[src/rtl/notify_mwr_tx_if.sv]
// -----------------------------------------------------------------------------
// notify_mwr_tx_if
//   Groups the 64-bit TRN transmit interface between a TLP source and the
//   PCIe endpoint block.
//
//   Signals (all active-low controls, TRN naming):
//     trn_td          64  TX data beat
//     trn_trem_n       8  remainder; 8'h00 = both DWs valid, 8'h0F = upper DW only
//     trn_tsof_n       1  start of frame
//     trn_teof_n       1  end of frame
//     trn_tsrc_rdy_n   1  source has a valid beat
//     trn_tsrc_dsc_n   1  source discontinue
//     trn_tdst_rdy_n   1  endpoint accepts the beat
//     trn_tdst_dsc_n   1  endpoint discontinues the frame
//     trn_tbuf_av      4  TX buffer availability per TLP class
//
//   Modports:
//     master - TLP source (drives data/control, observes endpoint status)
//     slave  - endpoint side
// -----------------------------------------------------------------------------
interface notify_mwr_tx_if;
    logic [63:0] trn_td;
    logic [7:0]  trn_trem_n;
    logic        trn_tsof_n;
    logic        trn_teof_n;
    logic        trn_tsrc_rdy_n;
    logic        trn_tsrc_dsc_n;
    logic        trn_tdst_rdy_n;
    logic        trn_tdst_dsc_n;
    logic [3:0]  trn_tbuf_av;

    modport master (
        output trn_td,
        output trn_trem_n,
        output trn_tsof_n,
        output trn_teof_n,
        output trn_tsrc_rdy_n,
        output trn_tsrc_dsc_n,
        input  trn_tdst_rdy_n,
        input  trn_tdst_dsc_n,
        input  trn_tbuf_av
    );

    modport slave (
        input  trn_td,
        input  trn_trem_n,
        input  trn_tsof_n,
        input  trn_teof_n,
        input  trn_tsrc_rdy_n,
        input  trn_tsrc_dsc_n,
        output trn_tdst_rdy_n,
        output trn_tdst_dsc_n,
        output trn_tbuf_av
    );
endinterface

[src/rtl/notify_mwr_tx.sv]
// -----------------------------------------------------------------------------
// notify_mwr_tx
//   On a user request, emits one posted 32-bit Memory Write TLP with a 1-DW
//   or 2-DW payload on the 64-bit TRN transmit interface. Used for host
//   status/notification writebacks.
//
//   Ports:
//     trn_clk              TRN clock, everything on the rising edge
//     reset                synchronous active-high reset
//     trn_lnk_up_n         link up (active-low); deasserted link acts as reset
//     cfg_completer_id     {bus,dev,func}, placed in the requester ID field
//     cfg_bus_mstr_enable  a TLP may only start while this is 1
//     notify_req           level request, sampled only while idle
//     notify_addr          host byte address (bits [1:0] ignored)
//     notify_data          payload: [31:0] first DW, [63:32] second DW
//     notify_two_dw        0: 1-DW payload, 1: 2-DW payload
//     notify_ack           one-cycle pulse when the TLP completed or aborted
//     notify_err           qualifies notify_ack: 1 = aborted by the endpoint
//     trn                  TRN TX bus (master side)
//
//   Frame layout (64-bit beats, upper DW first on the wire):
//     beat1: {hdr DW0, hdr DW1}              sof
//     beat2: {address, payload DW0}          eof when 1-DW
//     beat3: {payload DW1, 32'h0}, trem 0F   eof (2-DW only)
// -----------------------------------------------------------------------------
module notify_mwr_tx #(
    parameter logic [2:0] TC         = 3'b000,
    parameter int         BUF_AV_BIT = 1,
    parameter logic [7:0] TAG_INIT   = 8'h00
) (
    input  logic        trn_clk,
    input  logic        reset,
    input  logic        trn_lnk_up_n,
    input  logic [15:0] cfg_completer_id,
    input  logic        cfg_bus_mstr_enable,
    input  logic        notify_req,
    input  logic [31:0] notify_addr,
    input  logic [63:0] notify_data,
    input  logic        notify_two_dw,
    output logic        notify_ack,
    output logic        notify_err,
    notify_mwr_tx_if.master trn
);

    typedef enum logic [2:0] {
        ST_IDLE  = 3'd0,
        ST_BEAT1 = 3'd1,
        ST_BEAT2 = 3'd2,
        ST_BEAT3 = 3'd3,
        ST_ACK   = 3'd4
    } state_t;

    state_t      state_reg;
    logic [7:0]  tag_reg;
    logic [29:0] addr_reg;
    logic [63:0] data_reg;
    logic        two_dw_reg;

    logic [63:0] td_reg;
    logic [7:0]  trem_n_reg;
    logic        tsof_n_reg;
    logic        teof_n_reg;
    logic        tsrc_rdy_n_reg;
    logic        ack_reg;
    logic        err_reg;

    logic        srst;
    logic        start;
    logic        in_beat;
    logic        abort;
    logic        xfer;
    logic        last_beat;
    logic        finish;
    logic [9:0]  hdr_length;
    logic [3:0]  hdr_last_be;
    logic [31:0] hdr_dw0;
    logic [31:0] hdr_dw1;

    // A dropped link behaves exactly like reset.
    assign srst  = reset | trn_lnk_up_n;

    assign start = notify_req & cfg_bus_mstr_enable & trn.trn_tbuf_av[BUF_AV_BIT];

    // Header is built from the live request inputs in the start cycle so beat1
    // can be presented on the very next cycle.
    assign hdr_length  = notify_two_dw ? 10'd2 : 10'd1;
    assign hdr_last_be = notify_two_dw ? 4'hF : 4'h0;
    assign hdr_dw0 = {1'b0, 7'b10_00000, 1'b0, TC, 4'b0000, 1'b0, 1'b0,
                      2'b00, 2'b00, hdr_length};
    assign hdr_dw1 = {cfg_completer_id, tag_reg, hdr_last_be, 4'hF};

    assign in_beat   = (state_reg == ST_BEAT1) || (state_reg == ST_BEAT2) ||
                       (state_reg == ST_BEAT3);
    // Endpoint discontinue wins over a simultaneous destination-ready.
    assign abort     = in_beat & ~trn.trn_tdst_dsc_n;
    assign xfer      = in_beat & trn.trn_tdst_dsc_n & ~tsrc_rdy_n_reg &
                       ~trn.trn_tdst_rdy_n;
    assign last_beat = (state_reg == ST_BEAT3) ||
                       ((state_reg == ST_BEAT2) && !two_dw_reg);
    assign finish    = xfer & last_beat;

    always_ff @(posedge trn_clk) begin
        if (srst) begin
            state_reg      <= ST_IDLE;
            tag_reg        <= TAG_INIT;
            addr_reg       <= '0;
            data_reg       <= '0;
            two_dw_reg     <= 1'b0;
            td_reg         <= '0;
            trem_n_reg     <= 8'h00;
            tsof_n_reg     <= 1'b1;
            teof_n_reg     <= 1'b1;
            tsrc_rdy_n_reg <= 1'b1;
            ack_reg        <= 1'b0;
            err_reg        <= 1'b0;
        end else begin
            ack_reg <= 1'b0;
            err_reg <= 1'b0;
            case (state_reg)
                ST_IDLE: begin
                    if (start) begin
                        addr_reg       <= notify_addr[31:2];
                        data_reg       <= notify_data;
                        two_dw_reg     <= notify_two_dw;
                        td_reg         <= {hdr_dw0, hdr_dw1};
                        trem_n_reg     <= 8'h00;
                        tsof_n_reg     <= 1'b0;
                        teof_n_reg     <= 1'b1;
                        tsrc_rdy_n_reg <= 1'b0;
                        state_reg      <= ST_BEAT1;
                    end
                end

                ST_BEAT1, ST_BEAT2, ST_BEAT3: begin
                    if (abort || finish) begin
                        // Frame over (normally or dropped): bus back to idle.
                        td_reg         <= '0;
                        trem_n_reg     <= 8'h00;
                        tsof_n_reg     <= 1'b1;
                        teof_n_reg     <= 1'b1;
                        tsrc_rdy_n_reg <= 1'b1;
                        ack_reg        <= 1'b1;
                        err_reg        <= abort;
                        state_reg      <= ST_ACK;
                        // An aborted TLP never reached the link, so its tag
                        // is reused by the next request.
                        if (!abort) begin
                            tag_reg <= tag_reg + 8'd1;
                        end
                    end else if (xfer) begin
                        if (state_reg == ST_BEAT1) begin
                            td_reg     <= {addr_reg, 2'b00, data_reg[31:0]};
                            trem_n_reg <= 8'h00;
                            tsof_n_reg <= 1'b0 ^ 1'b1;
                            teof_n_reg <= two_dw_reg;
                            state_reg  <= ST_BEAT2;
                        end else begin
                            td_reg     <= {data_reg[63:32], 32'h0000_0000};
                            trem_n_reg <= 8'h0F;
                            tsof_n_reg <= 1'b1;
                            teof_n_reg <= 1'b0;
                            state_reg  <= ST_BEAT3;
                        end
                    end
                    // No transfer: every beat output holds its value.
                end

                ST_ACK: begin
                    state_reg <= ST_IDLE;
                end

                default: begin
                    state_reg <= ST_IDLE;
                end
            endcase
        end
    end

    assign trn.trn_td         = td_reg;
    assign trn.trn_trem_n     = trem_n_reg;
    assign trn.trn_tsof_n     = tsof_n_reg;
    assign trn.trn_teof_n     = teof_n_reg;
    assign trn.trn_tsrc_rdy_n = tsrc_rdy_n_reg;
    assign trn.trn_tsrc_dsc_n = 1'b1;
    assign notify_ack         = ack_reg;
    assign notify_err         = err_reg;

    // Address is DW aligned and only one buffer-available class matters.
    logic unused_ok;
    assign unused_ok = &{1'b0, notify_addr[1:0], trn.trn_tbuf_av};

endmodule

[src/flat_wrapper.sv]
// flat-port wrapper written by rule: the top's interface ports become plain ports
module notify_mwr_tx_flat 
#(
    parameter logic [2:0] TC         = 3'b000,
    parameter int         BUF_AV_BIT = 1,
    parameter logic [7:0] TAG_INIT   = 8'h00
)
  (trn_clk, reset, trn_lnk_up_n, cfg_completer_id, cfg_bus_mstr_enable, notify_req, notify_addr, notify_data, notify_two_dw, notify_ack, notify_err, trn_trn_td, trn_trn_trem_n, trn_trn_tsof_n, trn_trn_teof_n, trn_trn_tsrc_rdy_n, trn_trn_tsrc_dsc_n, trn_trn_tdst_rdy_n, trn_trn_tdst_dsc_n, trn_trn_tbuf_av);
  notify_mwr_tx_if trn_i ();
  input  logic trn_clk;
  input  logic reset;
  input  logic trn_lnk_up_n;
  input  logic [15:0] cfg_completer_id;
  input  logic cfg_bus_mstr_enable;
  input  logic notify_req;
  input  logic [31:0] notify_addr;
  input  logic [63:0] notify_data;
  input  logic notify_two_dw;
  output logic notify_ack;
  output logic notify_err;
  output wire logic [$bits(trn_i.trn_td)-1:0] trn_trn_td;
  output wire logic [$bits(trn_i.trn_trem_n)-1:0] trn_trn_trem_n;
  output wire logic [$bits(trn_i.trn_tsof_n)-1:0] trn_trn_tsof_n;
  output wire logic [$bits(trn_i.trn_teof_n)-1:0] trn_trn_teof_n;
  output wire logic [$bits(trn_i.trn_tsrc_rdy_n)-1:0] trn_trn_tsrc_rdy_n;
  output wire logic [$bits(trn_i.trn_tsrc_dsc_n)-1:0] trn_trn_tsrc_dsc_n;
  input wire logic [$bits(trn_i.trn_tdst_rdy_n)-1:0] trn_trn_tdst_rdy_n;
  input wire logic [$bits(trn_i.trn_tdst_dsc_n)-1:0] trn_trn_tdst_dsc_n;
  input wire logic [$bits(trn_i.trn_tbuf_av)-1:0] trn_trn_tbuf_av;
  assign trn_trn_td = trn_i.trn_td;
  assign trn_trn_trem_n = trn_i.trn_trem_n;
  assign trn_trn_tsof_n = trn_i.trn_tsof_n;
  assign trn_trn_teof_n = trn_i.trn_teof_n;
  assign trn_trn_tsrc_rdy_n = trn_i.trn_tsrc_rdy_n;
  assign trn_trn_tsrc_dsc_n = trn_i.trn_tsrc_dsc_n;
  assign trn_i.trn_tdst_rdy_n = trn_trn_tdst_rdy_n;
  assign trn_i.trn_tdst_dsc_n = trn_trn_tdst_dsc_n;
  assign trn_i.trn_tbuf_av = trn_trn_tbuf_av;
  notify_mwr_tx #(.TC(TC), .BUF_AV_BIT(BUF_AV_BIT), .TAG_INIT(TAG_INIT)) u_core (.trn_clk(trn_clk), .reset(reset), .trn_lnk_up_n(trn_lnk_up_n), .cfg_completer_id(cfg_completer_id), .cfg_bus_mstr_enable(cfg_bus_mstr_enable), .notify_req(notify_req), .notify_addr(notify_addr), .notify_data(notify_data), .notify_two_dw(notify_two_dw), .notify_ack(notify_ack), .notify_err(notify_err), .trn(trn_i));
endmodule
[config.mk]
export PLATFORM = asap7
export DESIGN_NAME = notify_mwr_tx_flat
export DESIGN_NICKNAME = d
export VERILOG_FILES = /design/src/rtl/notify_mwr_tx_if.sv /design/src/rtl/notify_mwr_tx.sv /design/src/flat_wrapper.sv
export SDC_FILE = /design/constraint.sdc
export NUM_CORES = 1
export LEC_CHECK = 0
export ABC_AREA = 1
export BUFFER_PORTS_ARGS = -buffer_cell BUFx2_ASAP7_75t_R
export CORE_MARGIN = 1
export CORE_UTILIZATION = 40
export CORNER = TC
export DETAILED_ROUTE_END_ITERATION = 16
export PLACE_DENSITY_LB_ADDON = 0.2
export SKIP_LAST_GASP = 1
export SLEW_MARGIN = 20
export SYNTH_ARGS = -nofsm -noshare
export SYNTH_HDL_FRONTEND = slang
export SYNTH_SLANG_ARGS = --single-unit
[constraint.sdc]
# times in ps, capacitances in fF
create_clock -name trn_clk -period 278 [get_ports trn_clk]
set_input_delay 27.8 -clock trn_clk [delete_from_list [all_inputs] [get_ports trn_clk]]
set_output_delay 27.8 -clock trn_clk [all_outputs]
set_load 2 [all_outputs]
# Word level (Yosys, flattened, before mapping)
# Cells that the tools add are included.
# W data, S select, Z words.
# op_classes
add_sub_neg	1
eq_ne	6
n_mux	29
n_bitwise	14
reduce_logical	16
# op_table
operator	n
$mux W64	4
$pmux W64 S2	1
$mux W8	3
$pmux W8 S2	1
$mux W1	10
$mux W3	3
$reduce_and A3 Y1	3
$add A8 B1 Y8 const B	1
$mux W4	2
$and A1 B1 Y1	7
$eq A3 B2 Y1 const B	2
$not A1 Y1	6
$pmux W1 S2	3
$pmux W3 S2	1
$reduce_or A3 Y1	2
$logic_or A1 B1 Y1	4
$ne A2 B1 Y1 const B	2
$reduce_and A2 Y1	2
$eq A3 B1 Y1 const B	1
$logic_not A3 Y1	1
$ne A3 B1 Y1 const B	1
$mux W2	1
$reduce_bool A2 Y1	1
$reduce_or A2 Y1	1
3 further kinds	3
# word_totals
register_bits	183
inputBits	124
output_inout_bits	78
wordCells	78

# Longest topological paths before layout
# logic_depth
word_depth	10
ltp_mapped	12
mapped_depth_nobuf	9

# Worst setup path before layout
# OpenSTA, ideal clock, no wires.
# synth_path
kind	register to register
start	reg u_core.state_reg[1]
end	reg u_core.td_reg[22], in the netlist u_core.trn.trn_td[22]
setup_ps	20.6
t_arrival_ps	273.0
slack_ps	-15.6
path_stages_with_launch	11
synth_period_minus_slack_ps	293.6
path_cell_list	DFFHQNx1 NAND2x2 NAND2x2 NOR2x2 NAND2x2 NAND2x2 INVx2 BUFx6f BUFx3 AND2x2 NOR2x1
# synth_between
elab_chain_cells	10
word_cells_on_any_way	23
classes_between	eq/ne: 5; mux: 4; bitwise: 5; reduce/logical: 9
# synth_rtl
element	line	text
from (decl)	notify_mwr_tx.sv:53	state_t state_reg;
from (signal assigned)	notify_mwr_tx.sv:104	state_reg <= ST_IDLE;
from (signal assigned)	notify_mwr_tx.sv:130	state_reg <= ST_BEAT1;
from (signal assigned)	notify_mwr_tx.sv:144	state_reg <= ST_ACK;
$eq A3 B1 Y1 / $eq A3 B2 Y1 (equally long branches)	n/a	
$logic_or A1 B1 Y1 (2 in series)	notify_mwr_tx.sv:92	assign in_beat = (state_reg == ST_BEAT1) || (state_reg == ST_BEAT2) ||
$and A1 B1 Y1 (3 in series)	notify_mwr_tx.sv:96	assign xfer = in_beat & trn.trn_tdst_dsc_n & ~tsrc_rdy_n_reg &
$and A1 B1 Y1	notify_mwr_tx.sv:100	assign finish = xfer & last_beat;
$logic_or A1 B1 Y1	notify_mwr_tx.sv:135	if (abort || finish) begin
$ne A3 B1 Y1 (no line) / $mux W64 (equally long branches)	n/a	
$reduce_and A3 Y1 (no line) / $pmux W64 S2 (equally long branches)	n/a	
to (signal assigned)	notify_mwr_tx.sv:125	td_reg <= {hdr_dw0, hdr_dw1};
to (signal assigned)	notify_mwr_tx.sv:152	td_reg <= {addr_reg, 2'b00, data_reg[31:0]};
to (signal assigned)	notify_mwr_tx.sv:158	td_reg <= {data_reg[63:32], 32'h0000_0000};
to (decl)	notify_mwr_tx.sv:59	logic [63:0] td_reg;
# Several ways; a longest one is shown, not always the timed one. The select of a mux whose other input is x is not followed.
# A chain may end at the register's enable or synchronous reset.

# Worst setup path in the final report
# layout_path
start	reg u_core.state_reg[0]
end	reg u_core.addr_reg[4]
# layout_between
elab_chain_cells	2
# layout_rtl
element	line	text
$logic_not A3 Y1	notify_mwr_tx.sv:119	case (state_reg)
$reduce_and A2 Y1 (no line)	n/a	
to (signal assigned)	notify_mwr_tx.sv:122	addr_reg <= notify_addr[31:2];
to (decl)	notify_mwr_tx.sv:55	logic [29:0] addr_reg;
# Every way passes these cells.

==> results by group <==
Routing
  • M3 WL: 1240 µm
  • DRC errors left: 0
  • Avg WL per Cell: between 1.5 and 2 µm
  • Pre-Repair DR Iteration Count: 4
  • ANT nets after route: 0
  • Vias/cell: 6.08
  • Routed length on M4: 168 µm
  • M2 WL: 1090 µm
  • Iteration-0 DRC Markers: about 180
  • Drt total wl: 2610 µm
  • Max layer used: M5
  • Vias: 9371

STA
  • Fin crit share: 0.983
  • # setup viols final: 0
  • Pins over their slew limit: 0
  • Final Hold Fails: 0
  • Tightest Pin Transition: 111 ps
  • Tmin final: 273 ps
  • Worst Skew: 5.83 ps
  • Peak Freq: about 3700 MHz
  • RSZ-0062 raised after global routing: yes
  • Worst rel slew slack: 0.653
  • Fin Setup TNS: 0 ps

Power and ir drop
  • VDD IR max: around 4.6 mV
  • Power Dens Cells: 11900 nW/µm²
  • Leakage: 157 nW

Worst setup path
  • Critical path's slowest cell: DFFHQNx1
  • Critical path class: flip-flop to flip-flop
  • Slowest stage delay, CP: about 64 ps
  • CP Data Required Time: between 300 and 400 ps
  • Critical path launch point type: flip-flop
  • CP Max Fanout: 22
  • Worst setup EP type: flip-flop
  • Worst endpoint data arrival time: 351 ps
  • Worst-path cell chain: NAND2x2 -> NOR2x2 -> BUFx3 -> NAND2x1 -> BUFx6f -> BUFx6f -> NAND2x1 -> OA211x2
  • Delay-heaviest family, CP: buffers and inverters
  • CP Buf/Inv Count: 3

Place
  • DP Wirelength: 1810 µm
  • Placed Cells: 1267
  • Buffers on Ports: 191
  • Final Wtd Congestion: roughly 0.54
  • DP Area: around 140 µm²

Synth
  • Post-synthesis cell area: ~120 µm²
  • Largest family of logic cells by synthesized area: compound AO/OA/AOI/OAI gates
  • Async SR Flop Fraction: 0
  • Post-synth top area share: 0.418
  • XOR/XNOR Fraction of Synth Area: 0.00131
  • Synth area leaders: DFFHQNx1 42%, OA211x2 9.0%, NOR2x1 8.8%
  • Sequential-to-total area share from yosys stat: 0.418
  • Yosys top cell by area: DFFHQNx1
  • Synth Instances: roughly 970
  • Post-synth cell types: 29
  • Adder-Cell Fraction of Synth Area: 0
  • Top_reg_cell synth: DFFHQNx1
  • Simple-Gate Fraction of Synth Area: 0.226
  • Compound-gate portion of the synthesized area: 0.250
  • Mean Syn Cell Area: 0.127 µm²
  • Number of synthesis warnings: 1
  • #FFs+latches synth: 176

Finish
  • Design Area, Final: 166 µm²
  • Antenna cells: 0
  • Fin cells: 1542
  • Area Overhead vs Synth: 35.1%
  • Final #Nets: 1526
  • Ratio of cells with drive above 1 in the final layout: 0.475

Global route
  • Pin count of the biggest net entering global routing: 58
  • First-pass GRT wire length: 4240 µm
  • Gr usage total: 0.0848
  • Grt ovf: 0
  • Vias in the first global route: 9086

CTS
  • CTS clk-pin slew, worst paths: 20 ps
  • H-tree depth: 4
  • CTS Buffer Depth: 2
  • CTS root buffer: BUFx4
  • Clock tree sinks: roughly 180
  • CTS tree: built
  • TritonCTS Buffers: 17
  • Clock Latency Late Sink: approximately 87 ps

Floorplan
  • Cell row count: 64
  • Die ar.: 381 µm²
  • Die Ht: 19.5 µm
  • Core Box Area: 301 µm²
  • Initial Util: 0.407
  • Die W: 19.5 µm
  • I/O pin cnt: ~200

Run
  • Max-cap violations: 0

Hold path
  • Min-Delay Path Class: input port to flip-flop

Outcome
  • Status: finished, final reports clean
kinds of logic (layout without fill, tap and decap cells):
family          count (synthesis)  count (layout)
xor+xnor                        1               1
other cells                     2               5
buf+inv                       225             668
simple gates                  302             302
compound gates                262             262
flops                         176             176
synthesized netlist by cell type, drive strengths merged, types with 2 or more instances:
cell    instances
AO21           28
BUF            75
AND2           42
OA21            2
DFFHQN        176
AND3            5
AOI22          24
AOI21          43
AOI211          4
OA211          95
NAND3           4
NAND2         112
OR3             2
NOR3            7
NOR2          128
INV           150
OAI21          66
layout make-up:
cell class                      count  area, µm²
Multi-Input combinational cell    565       58.6
Tap cell                          128       3.73
Clock inverter                      7      0.714
Fill cell                        1545        136
Timing Repair Buffer              487       39.2
Sequential cell                   176       51.3
Clock buffer                       24       5.10
Inverter                          150       6.66
Tie cell                            5      0.219
repair_timing:
item                       4_1_cts  5_1_grt
setup endpoints to repair        0       59
setup buffers                    0        1
hold endpoints to repair       120       15
hold buffers                   226       15
resized for setup                0       21
per-stage QoR:
stage | power [mW] | setup WS [ps] | util | hold WS (ps)
2_1_floorplan | 1.13 | -10.8 | - | 41.4
3_3_place_gp | 1.22 | 8.89 | 0.467 | 60.7
3_5_place_dp | 1.22 | 5.90 | 0.467 | 59.4
4_1_cts | 1.96 | 3.75 | 0.541 | 1.03
5_1_grt | 2.03 | -7.87 | 0.550 | -0.136
6_report | 1.97 | 4.73 | 0.550 | 5.47
routing by layer:
layer	vias to the layer above	track usage
M1	3957	-
M3	396	0.167
M7	-	0
M4	118	0.0265
M2	4900	0.192
M5	0	0.0285
M6	0	0
where the power goes:
part	internal (mW)	leakage [nW]	switching, mW
Sequential	0.803	38.8	0.0158
Clock	0.397	8.55	0.300
Combinational	0.219	109	0.236
tightest hold or removal path, delay by kind of cell:
| family | cells | cell delay, ps |
|---|---|---|
| buf+inv | 3 | 49 |
| compound gates | 1 | 30 |
cell usage in the layout, fill, tap and decap left out, types with 23 or more instances in the layout:
master      n
DFFHQNx1  176
AOI22x1    24
NOR2x1    124
AOI21x1    43
BUFx2     433
OA211x2    95
AND2x2     42
OAI21x1    66
BUFx3      23
AO21x1     28
NAND2x1   106
INVx1     146
final timing paths:
path / startpoint / endpoint / slack [ps] / cells past startpoint
setup / recovery: u_core.state_reg[0] / u_core.addr_reg[4] / 5 / 8
hold / removal: notify_data[26] / u_core.data_reg[26] / 5 / 4
hold reg to reg: u_core.trn.trn_td[1] / u_core.trn.trn_td[1] / 60 / 1
setup reg to reg: u_core.state_reg[0] / u_core.addr_reg[4] / 5 / 8
(Power assumes the default switching activity.)
